==> src/rtl/comparator_pkg.sv <==
// Shared definitions for the serial nibble comparator.
//   state_e        : FSM state encoding (IDLE=0, CMP=1, DONE=2)
//   WIDTH_DEFAULT  : default operand width in bits
//   DIGIT_DEFAULT  : default slice width compared per cycle
package comparator_pkg;

  localparam int WIDTH_DEFAULT = 8;
  localparam int DIGIT_DEFAULT = 4;

  typedef enum logic [1:0] {
    IDLE = 2'd0,
    CMP  = 2'd1,
    DONE = 2'd2
  } state_e;

endpackage

==> src/rtl/cmp_digit.sv <==
// Combinational DIGIT-bit unsigned magnitude comparator.
//   a, b : slice operands
//   l    : a < b
//   e    : a == b
//   g    : a > b
module cmp_digit #(
  parameter int DIGIT = comparator_pkg::DIGIT_DEFAULT
) (
  input  logic [DIGIT-1:0] a,
  input  logic [DIGIT-1:0] b,
  output logic             l,
  output logic             e,
  output logic             g
);

  // Exactly one of the three flags is high for any input pair.
  always_comb begin
    l = (a < b);
    e = (a == b);
    g = (a > b);
  end

endmodule

==> src/rtl/comparator_serial_nibble.sv <==
// Sequential magnitude comparator. Captures a and b on an accepted start,
// compares one DIGIT-bit slice per cycle from the most significant slice
// down, and stops at the first unequal slice.
//   clk   : rising-edge clock
//   rst   : synchronous active-high reset
//   en    : block enable; low aborts and forces l/e/g to 0
//   start : launch request, honoured only in IDLE with en high
//   a, b  : WIDTH-bit unsigned operands
//   busy  : high while slices are being compared
//   done  : one-cycle pulse when l/e/g take their new value
//   l/e/g : a<b / a==b / a>b, held until the next accepted start
module comparator_serial_nibble
  import comparator_pkg::*;
#(
  parameter int WIDTH = WIDTH_DEFAULT,
  parameter int DIGIT = DIGIT_DEFAULT
) (
  input  logic             clk,
  input  logic             rst,
  input  logic             en,
  input  logic             start,
  input  logic [WIDTH-1:0] a,
  input  logic [WIDTH-1:0] b,
  output logic             busy,
  output logic             done,
  output logic             l,
  output logic             e,
  output logic             g
);

  localparam int NSLICE = WIDTH / DIGIT;
  localparam int IDXW   = (NSLICE > 1) ? $clog2(NSLICE) : 1;
  localparam logic [IDXW-1:0] IDX_TOP = IDXW'(NSLICE - 1);

  state_e            state_q, state_d;
  logic [WIDTH-1:0]  a_q, a_d;
  logic [WIDTH-1:0]  b_q, b_d;
  logic [IDXW-1:0]   idx_q, idx_d;
  logic              l_q, l_d;
  logic              e_q, e_d;
  logic              g_q, g_d;

  logic [DIGIT-1:0]  a_slice;
  logic [DIGIT-1:0]  b_slice;
  logic              slice_l;
  logic              slice_e;
  logic              slice_g;
  logic              last_slice;

  // Slice mux feeding the single shared digit comparator.
  always_comb begin
    a_slice    = a_q[int'(idx_q)*DIGIT +: DIGIT];
    b_slice    = b_q[int'(idx_q)*DIGIT +: DIGIT];
    last_slice = (idx_q == '0);
  end

  cmp_digit #(
    .DIGIT(DIGIT)
  ) u_cmp_digit (
    .a(a_slice),
    .b(b_slice),
    .l(slice_l),
    .e(slice_e),
    .g(slice_g)
  );

  // State and datapath registers; reset discards any comparison in flight.
  always_ff @(posedge clk) begin
    if (rst) begin
      state_q <= IDLE;
      a_q     <= '0;
      b_q     <= '0;
      idx_q   <= '0;
      l_q     <= 1'b0;
      e_q     <= 1'b0;
      g_q     <= 1'b0;
    end else begin
      state_q <= state_d;
      a_q     <= a_d;
      b_q     <= b_d;
      idx_q   <= idx_d;
      l_q     <= l_d;
      e_q     <= e_d;
      g_q     <= g_d;
    end
  end

  // Next-state logic. Dropping en returns to IDLE from anywhere.
  always_comb begin
    state_d = state_q;
    if (!en) begin
      state_d = IDLE;
    end else begin
      case (state_q)
        IDLE:    if (start) state_d = CMP;
        CMP:     if (!slice_e || last_slice) state_d = DONE;
        DONE:    state_d = IDLE;
        default: state_d = IDLE;
      endcase
    end
  end

  // Datapath: operand capture, slice index walk and result update.
  // Results are cleared on launch so l/e/g read 0 while busy.
  always_comb begin
    a_d   = a_q;
    b_d   = b_q;
    idx_d = idx_q;
    l_d   = l_q;
    e_d   = e_q;
    g_d   = g_q;
    if (!en) begin
      l_d = 1'b0;
      e_d = 1'b0;
      g_d = 1'b0;
    end else begin
      case (state_q)
        IDLE: begin
          if (start) begin
            a_d   = a;
            b_d   = b;
            idx_d = IDX_TOP;
            l_d   = 1'b0;
            e_d   = 1'b0;
            g_d   = 1'b0;
          end
        end
        CMP: begin
          if (!slice_e) begin
            l_d = slice_l;
            g_d = slice_g;
          end else if (last_slice) begin
            e_d = 1'b1;
          end else begin
            idx_d = idx_q - IDXW'(1);
          end
        end
        default: ;
      endcase
    end
  end

  // Outputs are gated by en so an abort is visible in the same cycle.
  always_comb begin
    busy = en && (state_q == CMP);
    done = en && (state_q == DONE);
    l    = en && l_q;
    e    = en && e_q;
    g    = en && g_q;
  end

endmodule

==> config.mk <==
export PLATFORM = asap7
export DESIGN_NAME = comparator_serial_nibble
export DESIGN_NICKNAME = d
export VERILOG_FILES = /design/src/rtl/comparator_pkg.sv /design/src/rtl/cmp_digit.sv /design/src/rtl/comparator_serial_nibble.sv
export SDC_FILE = /design/constraint.sdc
export NUM_CORES = 1
export LEC_CHECK = 0
export BUFFER_PORTS_ARGS = -buffer_cell BUFx2_ASAP7_75t_R
export CORE_AREA = 1 1 6.8 7
export CORNER = BC
export DETAILED_ROUTE_END_ITERATION = 8
export DIE_AREA = 0 0 7.8 8
export PLACE_DENSITY = 0.77
export SKIP_CTS_REPAIR_TIMING = 1
export SLEW_MARGIN = 25
export SYNTH_ARGS = -nofsm -noshare
export SYNTH_HDL_FRONTEND = slang
export SYNTH_HIERARCHICAL = 1
export SYNTH_MINIMUM_KEEP_SIZE = 0
export SYNTH_SLANG_ARGS = --single-unit
==> constraint.sdc <==
# times in ps, capacitances in fF
create_clock -name clk -period 450 [get_ports clk]
set_clock_uncertainty 10 [all_clocks]
set_input_delay 90 -clock clk [delete_from_list [all_inputs] [get_ports clk]]
set_output_delay 90 -clock clk [all_outputs]
set_load 5 [all_outputs]
==> flow_results.xml, run 1 <==
<?xml version="1.0" encoding="UTF-8"?>
<metrics>
  <group name="power_and_ir_drop">
    <metric name="switching_share" unit="%">31.57</metric>
    <metric name="max-vdd-ir-drop" unit="mV">4.639</metric>
    <metric name="p_int" unit="W">0.0001256</metric>
    <metric name="part_of_the_total_power_dissipated_in_combinational_logic" unit="%">34.0</metric>
    <metric name="cellPowerDensity" unit="mW/mm²">9342</metric>
    <metric name="share_clk_of_total_power" unit="%">18.7</metric>
    <metric name="power.total" unit="W">0.0001836</metric>
    <metric name="p_leak" unit="nW">11.79</metric>
    <metric name="share_seq_of_total_power" unit="%">47.3</metric>
    <metric name="total_switching_power" unit="W">0.00005796</metric>
  </group>
  <group name="global_route">
    <metric name="grt_pass1_wl" unit="µm">459</metric>
    <metric name="m2_usage" unit="%">11.76</metric>
    <metric name="m4_usage" unit="%">2.778</metric>
    <metric name="gr-total-overflow" unit="">0</metric>
    <metric name="globalRoutem3Util" unit="%">10.20</metric>
    <metric name="gr-max-usage-layer" unit="">M2</metric>
    <metric name="grt_start_max_net_pins" unit="">35</metric>
    <metric name="vias_in_the_first_global_route" unit="">1160</metric>
    <metric name="grt_util_all_layers" unit="%">5.511</metric>
  </group>
  <group name="cells_and_area">
    <metric name="n_fill_cell" unit="">203</metric>
    <metric name="fin_nets" unit="">177</metric>
    <metric name="diodes" unit="">0</metric>
    <metric name="layout.core_utilization" unit="%">60.56</metric>
    <metric name="area.growth.synth_to_final" unit="%">13.09</metric>
    <metric name="drive_above_1_share" unit="%">44.23</metric>
  </group>
  <group name="setup_path">
    <metric name="startpoint_of_the_most_critical_register_to_register_path" unit="">idx_q$_SDFFE_PP0P_</metric>
    <metric name="cp.arrival" unit="ps">296</metric>
    <metric name="critPathLaunchType" unit="">register</metric>
    <metric name="timing_worst_setup_path_type" unit="">reg2reg</metric>
    <metric name="worst_r2r_dst" unit="">g_q$_SDFFE_PP0P_</metric>
    <metric name="critical_path_sink" unit="">g_q$_SDFFE_PP0P_</metric>
    <metric name="timing.critical_path.to_type" unit="">register</metric>
    <metric name="critPathLaunch" unit="">idx_q$_SDFFE_PP0P_</metric>
    <metric name="r2r_slack" unit="ps">173</metric>
    <metric name="crit_path_max_fanout" unit="">21</metric>
    <metric name="worstPathRequired" unit="ps">469</metric>
    <metric name="rr_worst_depth" unit="">9</metric>
  </group>
  <group name="timing">
    <metric name="hold_violations" unit="">0</metric>
    <metric name="grt_setup_unrepaired" unit="">false</metric>
    <metric name="final-max-slew-violation-count" unit="">0</metric>
    <metric name="finalWorstPathRequiredPeriod" unit="ps">277.4</metric>
    <metric name="maxSlewHeadroom" unit="%">35.57</metric>
    <metric name="finalHoldWorstSlack" unit="ps">32.62</metric>
    <metric name="worst_slack" unit="ps">172.6</metric>
    <metric name="timing.setup.tns" unit="ps">0</metric>
    <metric name="final.period_utilization" unit="%">61.65</metric>
    <metric name="max_freq" unit="GHz">3.605</metric>
    <metric name="tightest_slew" unit="ps">206.2</metric>
    <metric name="finalSetupViolCount" unit="">0</metric>
  </group>
  <group name="floorplanning">
    <metric name="fp.dieW" unit="µm">7.800</metric>
    <metric name="core_region_area" unit="µm²">32.46</metric>
    <metric name="fp-row-count" unit="">21</metric>
    <metric name="die_h" unit="µm">8</metric>
    <metric name="io_pins" unit="">25</metric>
    <metric name="effective_utilization_at_floorplan" unit="%">53.55</metric>
    <metric name="die_area" unit="µm²">62.40</metric>
  </group>
  <group name="clock_network">
    <metric name="cts-htree-levels" unit="">1</metric>
    <metric name="cts-buffers-inserted" unit="">3</metric>
    <metric name="clk_pin_slew" unit="ps">27</metric>
    <metric name="clock_tree.buffer_depth" unit="">2</metric>
    <metric name="tritoncts_clock_tree" unit="">done</metric>
    <metric name="clock_insertion_delay_at_the_later_pin_of_the_skew_report" unit="ps">36</metric>
    <metric name="clock_sinks" unit="">22</metric>
    <metric name="clock_tree.root_cell" unit="">BUFx2</metric>
  </group>
  <group name="logic_synthesis">
    <metric name="synth_comb_area_leader" unit="">simple AND/OR/NAND/NOR gates</metric>
    <metric name="yosys.area_share.xor_xnor" unit="%">2.936</metric>
    <metric name="synthArstFlopShare" unit="%">0</metric>
    <metric name="synth_top_cells_by_count" unit="">27 x NAND2x1, 22 x DFFHQNx1, 19 x OA211x2</metric>
    <metric name="synth_area_per_cell" unit="µm²">0.1278</metric>
    <metric name="synth-adder-area-share" unit="%">2.265</metric>
    <metric name="postSynthNetCount" unit="">156</metric>
    <metric name="netlist_top_cells_area" unit="">DFFHQNx1 37%, NAND2x1 14%, OA211x2 13%</metric>
    <metric name="yosysSeqAreaShare" unit="%">36.91</metric>
    <metric name="synth_area" unit="µm²">17.38</metric>
    <metric name="synth.most_common_cell" unit="">NAND2x1</metric>
    <metric name="synth_compound_area_share" unit="%">23.32</metric>
    <metric name="netlist-cell-type-count" unit="">26</metric>
    <metric name="ys.flop_type" unit="">DFFHQNx1</metric>
    <metric name="postSynthRegisterBits" unit="">22</metric>
    <metric name="yosys.area.top_type" unit="">DFFHQNx1</metric>
    <metric name="simple_gate_share_of_the_synthesized_area" unit="%">23.66</metric>
    <metric name="synth.yosys.warnings" unit="">33</metric>
    <metric name="synth_largest_type_area_fraction" unit="%">36.91</metric>
    <metric name="number_of_standard_cells_after_synthesis" unit="">136</metric>
  </group>
  <group name="detailed_routing">
    <metric name="detail-route-antenna-nets" unit="">0</metric>
    <metric name="post_drt_via_cell_ratio" unit="">5.763</metric>
    <metric name="count_of_unresolved_drc_violations_after_routing" unit="">0</metric>
    <metric name="route.final.wire_length" unit="µm">255</metric>
    <metric name="drt_iter0_drc" unit="">23</metric>
    <metric name="detailedRoute.firstPassIterationCount" unit="">3</metric>
    <metric name="route.detailed.wl_per_inst" unit="µm">1.288</metric>
    <metric name="route.vias.total" unit="">1141</metric>
  </group>
  <group name="placement">
    <metric name="place_congestion" unit="">0.4647</metric>
    <metric name="port_buffers" unit="">24</metric>
    <metric name="pre_cts_slack" unit="ps">150.6</metric>
    <metric name="hpwl" unit="µm">196</metric>
  </group>
  <group name="worst_hold_path">
    <metric name="min_path_type" unit="">reg2reg</metric>
  </group>
  <group name="outcome">
    <metric name="run_status" unit="">finished clean</metric>
  </group>
  <group name="run">
    <metric name="cap_viol_max_count" unit="">0</metric>
  </group>
</metrics>
## cells in the final DEF, fill, tap and decap left out, drive strengths merged
| master | count |
|---|---|
| NAND2 | 27 |
| BUF | 27 |
| DFFHQN | 22 |
| INV | 20 |
| OA211 | 19 |
| OA21 | 9 |
| AND3 | 4 |
| NOR2 | 4 |
| AOI21 | 4 |
| AND4 | 4 |
| MAJ | 3 |
| AO21 | 3 |
| XNOR2 | 3 |
| AND2 | 3 |
| OR4 | 1 |
| AOI211 | 1 |
| OR5 | 1 |
| OR2 | 1 |
## layer usage
| layer | up-vias | wire [µm] |
|---|---|---|
| M7 | - | 0 |
| M6 | 0 | 0 |
| M5 | 0 | 12 |
| M4 | 13 | 23 |
| M3 | 41 | 121 |
| M2 | 594 | 97 |
| M1 | 493 | - |
## registers in the layout, summed over array words and instances, names as in the netlist
name,flops
state_q,2
e_q,1
a_q,8
b_q,8
l_q,1
g_q,1
idx_q,1
## area by class of cell
type / count / area, µm² / share of cell area [%]
clock inverters: 1 / 0.07290 / 0.3709
multi-input cells: 87 / 9.069 / 46.14
flip-flops and latches: 22 / 6.415 / 32.64
repair buffers: 24 / 1.750 / 8.902
clock buffers: 3 / 0.2187 / 1.113
well taps: 42 / 1.225 / 6.231
inverters: 19 / 0.9040 / 4.599
## logic make-up after synthesis
logic type / count (synthesis)
AOI/OAI and AO/OA: 36
xor gates and xnor gates: 3
DFF: 22
buffers and inverters: 27
adders and majority gates: 3
and+or+nand+nor: 45
## through the flow
step / cell area (µm²) / cells
floorplan: 17.38 / 136
global placement: 19.36 / 194
detailed placement: 19.36 / 194
CTS: 19.65 / 198
global route: 19.65 / 198
finish: 19.65 / 198
## power by group through the flow
stage | clock [W] | sequential (W) | combinational [W]
after floorplan | 0 | 0.0000861 | 0.0000603
after global placement | 0 | 0.0000897 | 0.0000618
after detailed placement | 0 | 0.0000897 | 0.0000625
after CTS | 0.0000344 | 0.0000869 | 0.0000628
after global routing | 0.0000367 | 0.0000875 | 0.0000652
final | 0.0000343 | 0.0000868 | 0.0000625
## how the worst min path moves through the flow
| stage | start | endpoint | slack, ps | cells past startpoint |
|---|---|---|---|---|
| 2_1_floorplan | e_q$_SDFFE_PP0P_ | e_q$_SDFFE_PP0P_ | 30 | 1 |
| 3_3_place_gp | e_q$_SDFFE_PP0P_ | e_q$_SDFFE_PP0P_ | 33 | 1 |
| 3_5_place_dp | e_q$_SDFFE_PP0P_ | e_q$_SDFFE_PP0P_ | 33 | 1 |
| 4_1_cts | e_q$_SDFFE_PP0P_ | e_q$_SDFFE_PP0P_ | 33 | 1 |
| 5_1_grt | e_q$_SDFFE_PP0P_ | e_q$_SDFFE_PP0P_ | 36 | 1 |
| 6_report | e_q$_SDFFE_PP0P_ | e_q$_SDFFE_PP0P_ | 33 | 1 |
## worst max-delay path: stages, from the launching register on
cell,delay [ps]
DFFHQNx1,85
NAND2x1,21
OA21x2,22
XNOR2x1,17
AND2x4,16
AND4x2,27
INVx1,14
OA21x2,23
AOI21x1,9
OA211x2,20
No activity file was read; power rests on OpenSTA's default activity.
==> run 2, diff against run 1 <==
==> constraint.sdc (replaced) <==
# times in ps, capacitances in fF
create_clock -name clk -period 268 [get_ports clk]
set_clock_uncertainty 10 [all_clocks]
set_input_delay 53.6 -clock clk [delete_from_list [all_inputs] [get_ports clk]]
set_output_delay 53.6 -clock clk [all_outputs]
set_load 5 [all_outputs]
==> run 2 against run 1 <==
Compared with the run above: utilization rose by 0.72 points; sequential cell count did not move; via count rose by 0.35%; combinational power rose by 74%; count of clock-buffer cells in the layout did not move; power rose by 68%; non-clock buffer count rose by 2; cell count rose by 1.0%; critical path type unchanged; largest power group unchanged; highest routed layer unchanged.
==> flow_results.xml, run 2 (same netlist as run 1, synthesis figures left out) <==
<?xml version="1.0" encoding="UTF-8"?>
<metrics>
  <group name="outcome">
    <metric name="run_status" unit="">finished clean</metric>
  </group>
  <group name="setup_path">
    <metric name="critical_path.cell_chain" unit="">BUFx6f, NAND2x1, OA21x2, XNOR2x1, AND2x4, AND4x2, INVx1, OA21x2, AOI21x1, OA211x2</metric>
    <metric name="timing.critical_path.to_type" unit="">register</metric>
    <metric name="worst_r2r_dst" unit="">l_q$_SDFFE_PP0P_</metric>
    <metric name="timing.critical_path.depth" unit="">10</metric>
    <metric name="worstPathRequired" unit="ps">289</metric>
    <metric name="r2r_slack" unit="ps">16</metric>
    <metric name="timing.critical_path.buf_inv" unit="">2</metric>
    <metric name="critPathMostFrequentCell" unit="">OA21x2</metric>
    <metric name="cp.arrival" unit="ps">273</metric>
    <metric name="startpoint_of_the_most_critical_register_to_register_path" unit="">idx_q$_SDFFE_PP0P_</metric>
    <metric name="critical_path.top_delay_family" unit="">compound AO/OA/AOI/OAI gates</metric>
    <metric name="critical-path-max-stage-delay" unit="ps">53</metric>
    <metric name="timing_worst_setup_path_type" unit="">reg2reg</metric>
    <metric name="rr_worst_depth" unit="">10</metric>
    <metric name="critPathLaunchType" unit="">register</metric>
    <metric name="crit_path_max_fanout" unit="">16</metric>
    <metric name="worst_path_max_delay_cell" unit="">DFFHQNx1</metric>
  </group>
  <group name="detailed_routing">
    <metric name="route.detailed.wl_per_inst" unit="µm">1.295</metric>
    <metric name="route.final.wire_length" unit="µm">259</metric>
    <metric name="detailedRoute.firstPassIterationCount" unit="">2</metric>
    <metric name="count_of_unresolved_drc_violations_after_routing" unit="">0</metric>
    <metric name="detail-route-antenna-nets" unit="">0</metric>
    <metric name="route.vias.total" unit="">1145</metric>
    <metric name="drt_iter0_drc" unit="">11</metric>
    <metric name="post_drt_via_cell_ratio" unit="">5.725</metric>
  </group>
  <group name="global_route">
    <metric name="gr-total-overflow" unit="">0</metric>
    <metric name="vias_in_the_first_global_route" unit="">1210</metric>
    <metric name="grt_start_max_net_pins" unit="">35</metric>
    <metric name="grt_pass1_wl" unit="µm">460</metric>
    <metric name="grt_util_all_layers" unit="%">5.529</metric>
  </group>
  <group name="power_and_ir_drop">
    <metric name="share_seq_of_total_power" unit="%">45.8</metric>
    <metric name="switching_share" unit="%">31.63</metric>
    <metric name="share_clk_of_total_power" unit="%">18.7</metric>
    <metric name="p_leak" unit="nW">12.06</metric>
    <metric name="part_of_the_total_power_dissipated_in_combinational_logic" unit="%">35.5</metric>
    <metric name="p_int" unit="W">0.0002107</metric>
    <metric name="total_switching_power" unit="W">0.00009749</metric>
    <metric name="power.total" unit="W">0.0003082</metric>
    <metric name="max-vdd-ir-drop" unit="mV">7.920</metric>
    <metric name="cellPowerDensity" unit="mW/mm²">15500</metric>
  </group>
  <group name="floorplanning">
    <metric name="core_region_area" unit="µm²">32.46</metric>
    <metric name="io_pins" unit="">25</metric>
    <metric name="die_h" unit="µm">8</metric>
    <metric name="die_area" unit="µm²">62.40</metric>
    <metric name="fp.dieW" unit="µm">7.800</metric>
    <metric name="fp-row-count" unit="">21</metric>
    <metric name="effective_utilization_at_floorplan" unit="%">53.55</metric>
  </group>
  <group name="cells_and_area">
    <metric name="fin_nets" unit="">179</metric>
    <metric name="final_cell_mix" unit="">27 x NAND2x1, 27 x BUFx2, 22 x DFFHQNx1, 19 x OA211x2, 16 x INVx1</metric>
    <metric name="largestRegisters" unit="">a_q: 8 flops, b_q: 8 flops, state_q: 2 flops</metric>
    <metric name="diodes" unit="">0</metric>
    <metric name="n_fill_cell" unit="">204</metric>
    <metric name="drive_above_1_share" unit="%">44.94</metric>
    <metric name="area.growth.synth_to_final" unit="%">14.43</metric>
  </group>
  <group name="clock_network">
    <metric name="clock_sinks" unit="">22</metric>
    <metric name="clk_pin_slew" unit="ps">29</metric>
    <metric name="clock_tree.root_cell" unit="">BUFx2</metric>
    <metric name="clock_insertion_delay_at_the_later_pin_of_the_skew_report" unit="ps">36</metric>
    <metric name="cts-buffers-inserted" unit="">3</metric>
    <metric name="tritoncts_clock_tree" unit="">done</metric>
    <metric name="cts-htree-levels" unit="">1</metric>
    <metric name="clock_tree.buffer_depth" unit="">2</metric>
  </group>
  <group name="placement">
    <metric name="port_buffers" unit="">24</metric>
    <metric name="place_congestion" unit="">0.4727</metric>
    <metric name="hpwl" unit="µm">197.1</metric>
  </group>
  <group name="worst_hold_path">
    <metric name="timing.hold.worst.start" unit="">rst</metric>
    <metric name="hold_end" unit="">state_q[0]$_SDFFE_PP0P_</metric>
    <metric name="min_path_type" unit="">in2reg</metric>
    <metric name="worst_hold_path.num_cells" unit="">2</metric>
  </group>
  <group name="timing">
    <metric name="grt_setup_unrepaired" unit="">false</metric>
    <metric name="tightest_slew" unit="ps">81.85</metric>
    <metric name="final.period_utilization" unit="%">94.00</metric>
    <metric name="finalWorstPathRequiredPeriod" unit="ps">251.9</metric>
    <metric name="hold_violations" unit="">0</metric>
    <metric name="finalSetupViolCount" unit="">0</metric>
    <metric name="maxSlewHeadroom" unit="%">74.42</metric>
    <metric name="max_freq" unit="GHz">3.970</metric>
    <metric name="final-max-slew-violation-count" unit="">0</metric>
    <metric name="timing.setup.tns" unit="ps">0</metric>
  </group>
  <group name="run">
    <metric name="cap_viol_max_count" unit="">0</metric>
  </group>
</metrics>
==> run 2: layer usage <==
layer  up-vias  wire [µm]  GRT usage, %
M7           -          0             0
M5           0         13         2.517
M2         581        102         11.52
M6           0          0             0
M4          15         23         2.507
M1         496          -             -
M3          53        120         10.69
==> run 2: layout make-up <==
class	count	area [µm²]	share of cell area [%]
timing repair buffer	26	1.983	9.971
sequential	22	6.415	32.26
tap	42	1.225	6.158
inverter	19	0.9040	4.545
clock buffer	3	0.2187	1.100
clock inverter	1	0.07290	0.3666
multi-input combinational	87	9.069	45.60
==> run 2: how the worst max path moves through the flow <==
stage	start	endpoint
after floorplan	idx_q$_SDFFE_PP0P_	g_q$_SDFFE_PP0P_
after detailed placement	idx_q$_SDFFE_PP0P_	l_q$_SDFFE_PP0P_
after global routing	idx_q$_SDFFE_PP0P_	g_q$_SDFFE_PP0P_
final	idx_q$_SDFFE_PP0P_	l_q$_SDFFE_PP0P_
after global placement	idx_q$_SDFFE_PP0P_	g_q$_SDFFE_PP0P_
after CTS	idx_q$_SDFFE_PP0P_	l_q$_SDFFE_PP0P_
==> run 2: power by group through the flow <==
stage                      Clock, W  Combinational (W)  Sequential, W
after floorplan                   0           0.000101       0.000145
after global placement            0           0.000108       0.000146
after detailed placement          0           0.000110       0.000146
after CTS                 0.0000586           0.000110       0.000141
after global routing      0.0000608           0.000115       0.000142
final                     0.0000576           0.000109       0.000141
==> run 2: through the flow <==
step	utilization (%)	instance area [µm²]	std cells	hold slack, ps	setup slack, ps
2_1_floorplan	-	17.38	136	30.41	27.97
3_3_place_gp	60.38	19.60	196	32.12	19.43
3_5_place_dp	60.38	19.60	196	32.60	15.57
4_1_cts	61.28	19.89	200	11.96	17.23
5_1_grt	61.28	19.89	200	10.30	10.40
6_report	61.28	19.89	200	12.40	16.09
==> run 3, diff against run 2 <==
--- a/config.mk
+++ b/config.mk
@@ -10,6 +10,7 @@
 export CORNER = BC
 export DETAILED_ROUTE_END_ITERATION = 8
 export DIE_AREA = 0 0 7.8 8
+export MAX_ROUTING_LAYER = M5
 export PLACE_DENSITY = 0.77
 export SKIP_CTS_REPAIR_TIMING = 1
 export SLEW_MARGIN = 25
==> run 3 against run 2 <==
Compared with the run above: die area stayed put; clock power is 10% higher; wire length is 2.3% lower; power is 1.9% higher; largest cell class unchanged; highest routed layer unchanged.
==> flow_results.xml, run 3 (same netlist as run 1, synthesis figures left out) <==
<?xml version="1.0" encoding="UTF-8"?>
<metrics>
  <group name="clock_network">
    <metric name="clock_tree.root_cell" unit="">BUFx2</metric>
    <metric name="clk_pin_slew" unit="ps">28</metric>
    <metric name="cts-htree-levels" unit="">1</metric>
    <metric name="cts-buffers-inserted" unit="">3</metric>
    <metric name="clock_tree.buffer_depth" unit="">2</metric>
    <metric name="clock_insertion_delay_at_the_later_pin_of_the_skew_report" unit="ps">35</metric>
    <metric name="clock_sinks" unit="">22</metric>
    <metric name="tritoncts_clock_tree" unit="">done</metric>
  </group>
  <group name="run">
    <metric name="cap_viol_max_count" unit="">0</metric>
  </group>
  <group name="floorplanning">
    <metric name="fp.dieW" unit="µm">7.800</metric>
    <metric name="die_h" unit="µm">8</metric>
    <metric name="io_pins" unit="">25</metric>
    <metric name="core_region_area" unit="µm²">32.46</metric>
    <metric name="fp-row-count" unit="">21</metric>
    <metric name="die_area" unit="µm²">62.40</metric>
    <metric name="effective_utilization_at_floorplan" unit="%">53.55</metric>
  </group>
  <group name="setup_path">
    <metric name="worst_path_max_delay_cell" unit="">DFFHQNx1</metric>
    <metric name="critical_path_sink" unit="">g_q$_SDFFE_PP0P_</metric>
    <metric name="critPathLaunchType" unit="">register</metric>
    <metric name="critical-path-max-stage-delay" unit="ps">53</metric>
    <metric name="worst_r2r_dst" unit="">g_q$_SDFFE_PP0P_</metric>
    <metric name="r2r_slack" unit="ps">15</metric>
    <metric name="worstPathRequired" unit="ps">286</metric>
    <metric name="timing.critical_path.to_type" unit="">register</metric>
    <metric name="crit_path_max_fanout" unit="">16</metric>
    <metric name="cp.arrival" unit="ps">271</metric>
    <metric name="startpoint_of_the_most_critical_register_to_register_path" unit="">idx_q$_SDFFE_PP0P_</metric>
    <metric name="timing_worst_setup_path_type" unit="">reg2reg</metric>
    <metric name="critical_path.cell_chain" unit="">BUFx6f, NAND2x1, OA21x2, XNOR2x1, AND2x4, AND4x2, INVx1, OA21x2, AOI21x1, OA211x2</metric>
    <metric name="rr_worst_depth" unit="">10</metric>
    <metric name="critPathLaunch" unit="">idx_q$_SDFFE_PP0P_</metric>
    <metric name="critPathMostFrequentCell" unit="">OA21x2</metric>
  </group>
  <group name="outcome">
    <metric name="run_status" unit="">finished clean</metric>
  </group>
  <group name="power_and_ir_drop">
    <metric name="cellPowerDensity" unit="mW/mm²">15760</metric>
    <metric name="p_leak" unit="nW">12.10</metric>
    <metric name="max-vdd-ir-drop" unit="mV">8.008</metric>
  </group>
  <group name="cells_and_area">
    <metric name="multiInputGateArea" unit="µm²">9.069</metric>
    <metric name="regArea" unit="µm²">6.415</metric>
    <metric name="final_cell_mix" unit="">27 x NAND2x1, 27 x BUFx2, 22 x DFFHQNx1, 19 x OA211x2, 16 x INVx1</metric>
    <metric name="fin_nets" unit="">179</metric>
    <metric name="diodes" unit="">0</metric>
    <metric name="layout.core_utilization" unit="%">61.41</metric>
    <metric name="largestRegisters" unit="">a_q: 8 flops, b_q: 8 flops, state_q: 2 flops</metric>
    <metric name="area.growth.synth_to_final" unit="%">14.68</metric>
    <metric name="stdcell_count" unit="">200</metric>
    <metric name="n_fill_cell" unit="">190</metric>
    <metric name="drive_above_1_share" unit="%">44.94</metric>
  </group>
  <group name="global_route">
    <metric name="gr-total-overflow" unit="">0</metric>
    <metric name="grt_start_max_net_pins" unit="">35</metric>
    <metric name="grt_util_all_layers" unit="%">6.960</metric>
    <metric name="vias_in_the_first_global_route" unit="">1189</metric>
    <metric name="grt_pass1_wl" unit="µm">453</metric>
  </group>
  <group name="timing">
    <metric name="max_freq" unit="GHz">3.954</metric>
    <metric name="maxSlewHeadroom" unit="%">74.42</metric>
    <metric name="timing.setup.tns" unit="ps">0</metric>
    <metric name="finalWorstPathRequiredPeriod" unit="ps">252.9</metric>
    <metric name="tightest_slew" unit="ps">81.86</metric>
    <metric name="final-max-slew-violation-count" unit="">0</metric>
    <metric name="grt_setup_unrepaired" unit="">false</metric>
    <metric name="hold_violations" unit="">0</metric>
    <metric name="finalSetupViolCount" unit="">0</metric>
    <metric name="final.period_utilization" unit="%">94.37</metric>
  </group>
  <group name="worst_hold_path">
    <metric name="min_path_type" unit="">in2reg</metric>
    <metric name="worst_hold_path.num_cells" unit="">2</metric>
  </group>
  <group name="placement">
    <metric name="place_inst" unit="">196</metric>
    <metric name="hpwl" unit="µm">196.2</metric>
    <metric name="place_congestion" unit="">0.5186</metric>
    <metric name="port_buffers" unit="">24</metric>
  </group>
  <group name="detailed_routing">
    <metric name="route.detailed.wl_per_inst" unit="µm">1.265</metric>
    <metric name="detailedRoute.firstPassIterationCount" unit="">2</metric>
    <metric name="route.vias.total" unit="">1150</metric>
    <metric name="post_drt_via_cell_ratio" unit="">5.750</metric>
    <metric name="route.final.wire_length" unit="µm">253</metric>
    <metric name="count_of_unresolved_drc_violations_after_routing" unit="">0</metric>
    <metric name="drt_iter0_drc" unit="">7</metric>
    <metric name="detail-route-antenna-nets" unit="">0</metric>
  </group>
</metrics>
run 3: changes by cell type in the layout (fill, tap and decap cells not counted):
cell	previous run	this run
INVx3	1	0
BUFx4f	0	1
run 3: per-layer routing:
metal / wire (µm) / up-vias / global-route usage, %
M7: 0 / - / -
M6: 0 / 0 / -
M5: 8 / 0 / 1.854
M4: 18 / 13 / 2.236
M3: 121 / 40 / 10.74
M2: 104 / 599 / 11.28
M1: - / 498 / -
run 3: final cells by class:
type                            instances  share of cell area (%)
Clock buffer                            4                   1.683
Inverter                               19                   4.535
Multi-Input combinational cell         87                   45.50
Sequential cell                        22                   32.19
Tap cell                               42                   6.145
Timing Repair Buffer                   26                   9.949
run 3: worst max-delay path: cells and delay by family (launching register included):
| kind | cells | cell delay (ps) |
|---|---|---|
| compound gates | 4 | 71 |
| flops | 1 | 53 |
| simple gates | 3 | 52 |
| buf+inv | 2 | 38 |
| xor+xnor | 1 | 17 |
run 3: through the flow:
step | total power (W) | cell area (µm²) | worst slack (ps) | hold WS [ps]
2_1_floorplan | 0.0002457 | 17.38 | 27.97 | 30.41
3_3_place_gp | 0.0002542 | 19.60 | 19.35 | 32.13
3_5_place_dp | 0.0002556 | 19.60 | 15.97 | 32.61
4_1_cts | 0.0003158 | 19.93 | 16.06 | 12.35
5_1_grt | 0.0003228 | 19.93 | 8.691 | 11.02
6_report | 0.0003140 | 19.93 | 15.10 | 12.96
run 3: worst min-delay path by stage:
stage,startpoint,endpoint
after detailed placement,e_q$_SDFFE_PP0P_,e_q$_SDFFE_PP0P_
after floorplan,e_q$_SDFFE_PP0P_,e_q$_SDFFE_PP0P_
after global routing,rst,state_q[0]$_SDFFE_PP0P_
final,rst,state_q[0]$_SDFFE_PP0P_
after CTS,rst,state_q[0]$_SDFFE_PP0P_
after global placement,e_q$_SDFFE_PP0P_,e_q$_SDFFE_PP0P_
run 3: power breakdown:
part / switching (W) / internal [W]
clock network: 0.0000393 / 0.0000243
logic: 0.0000497 / 0.0000596
registers: 0.00000759 / 0.000134
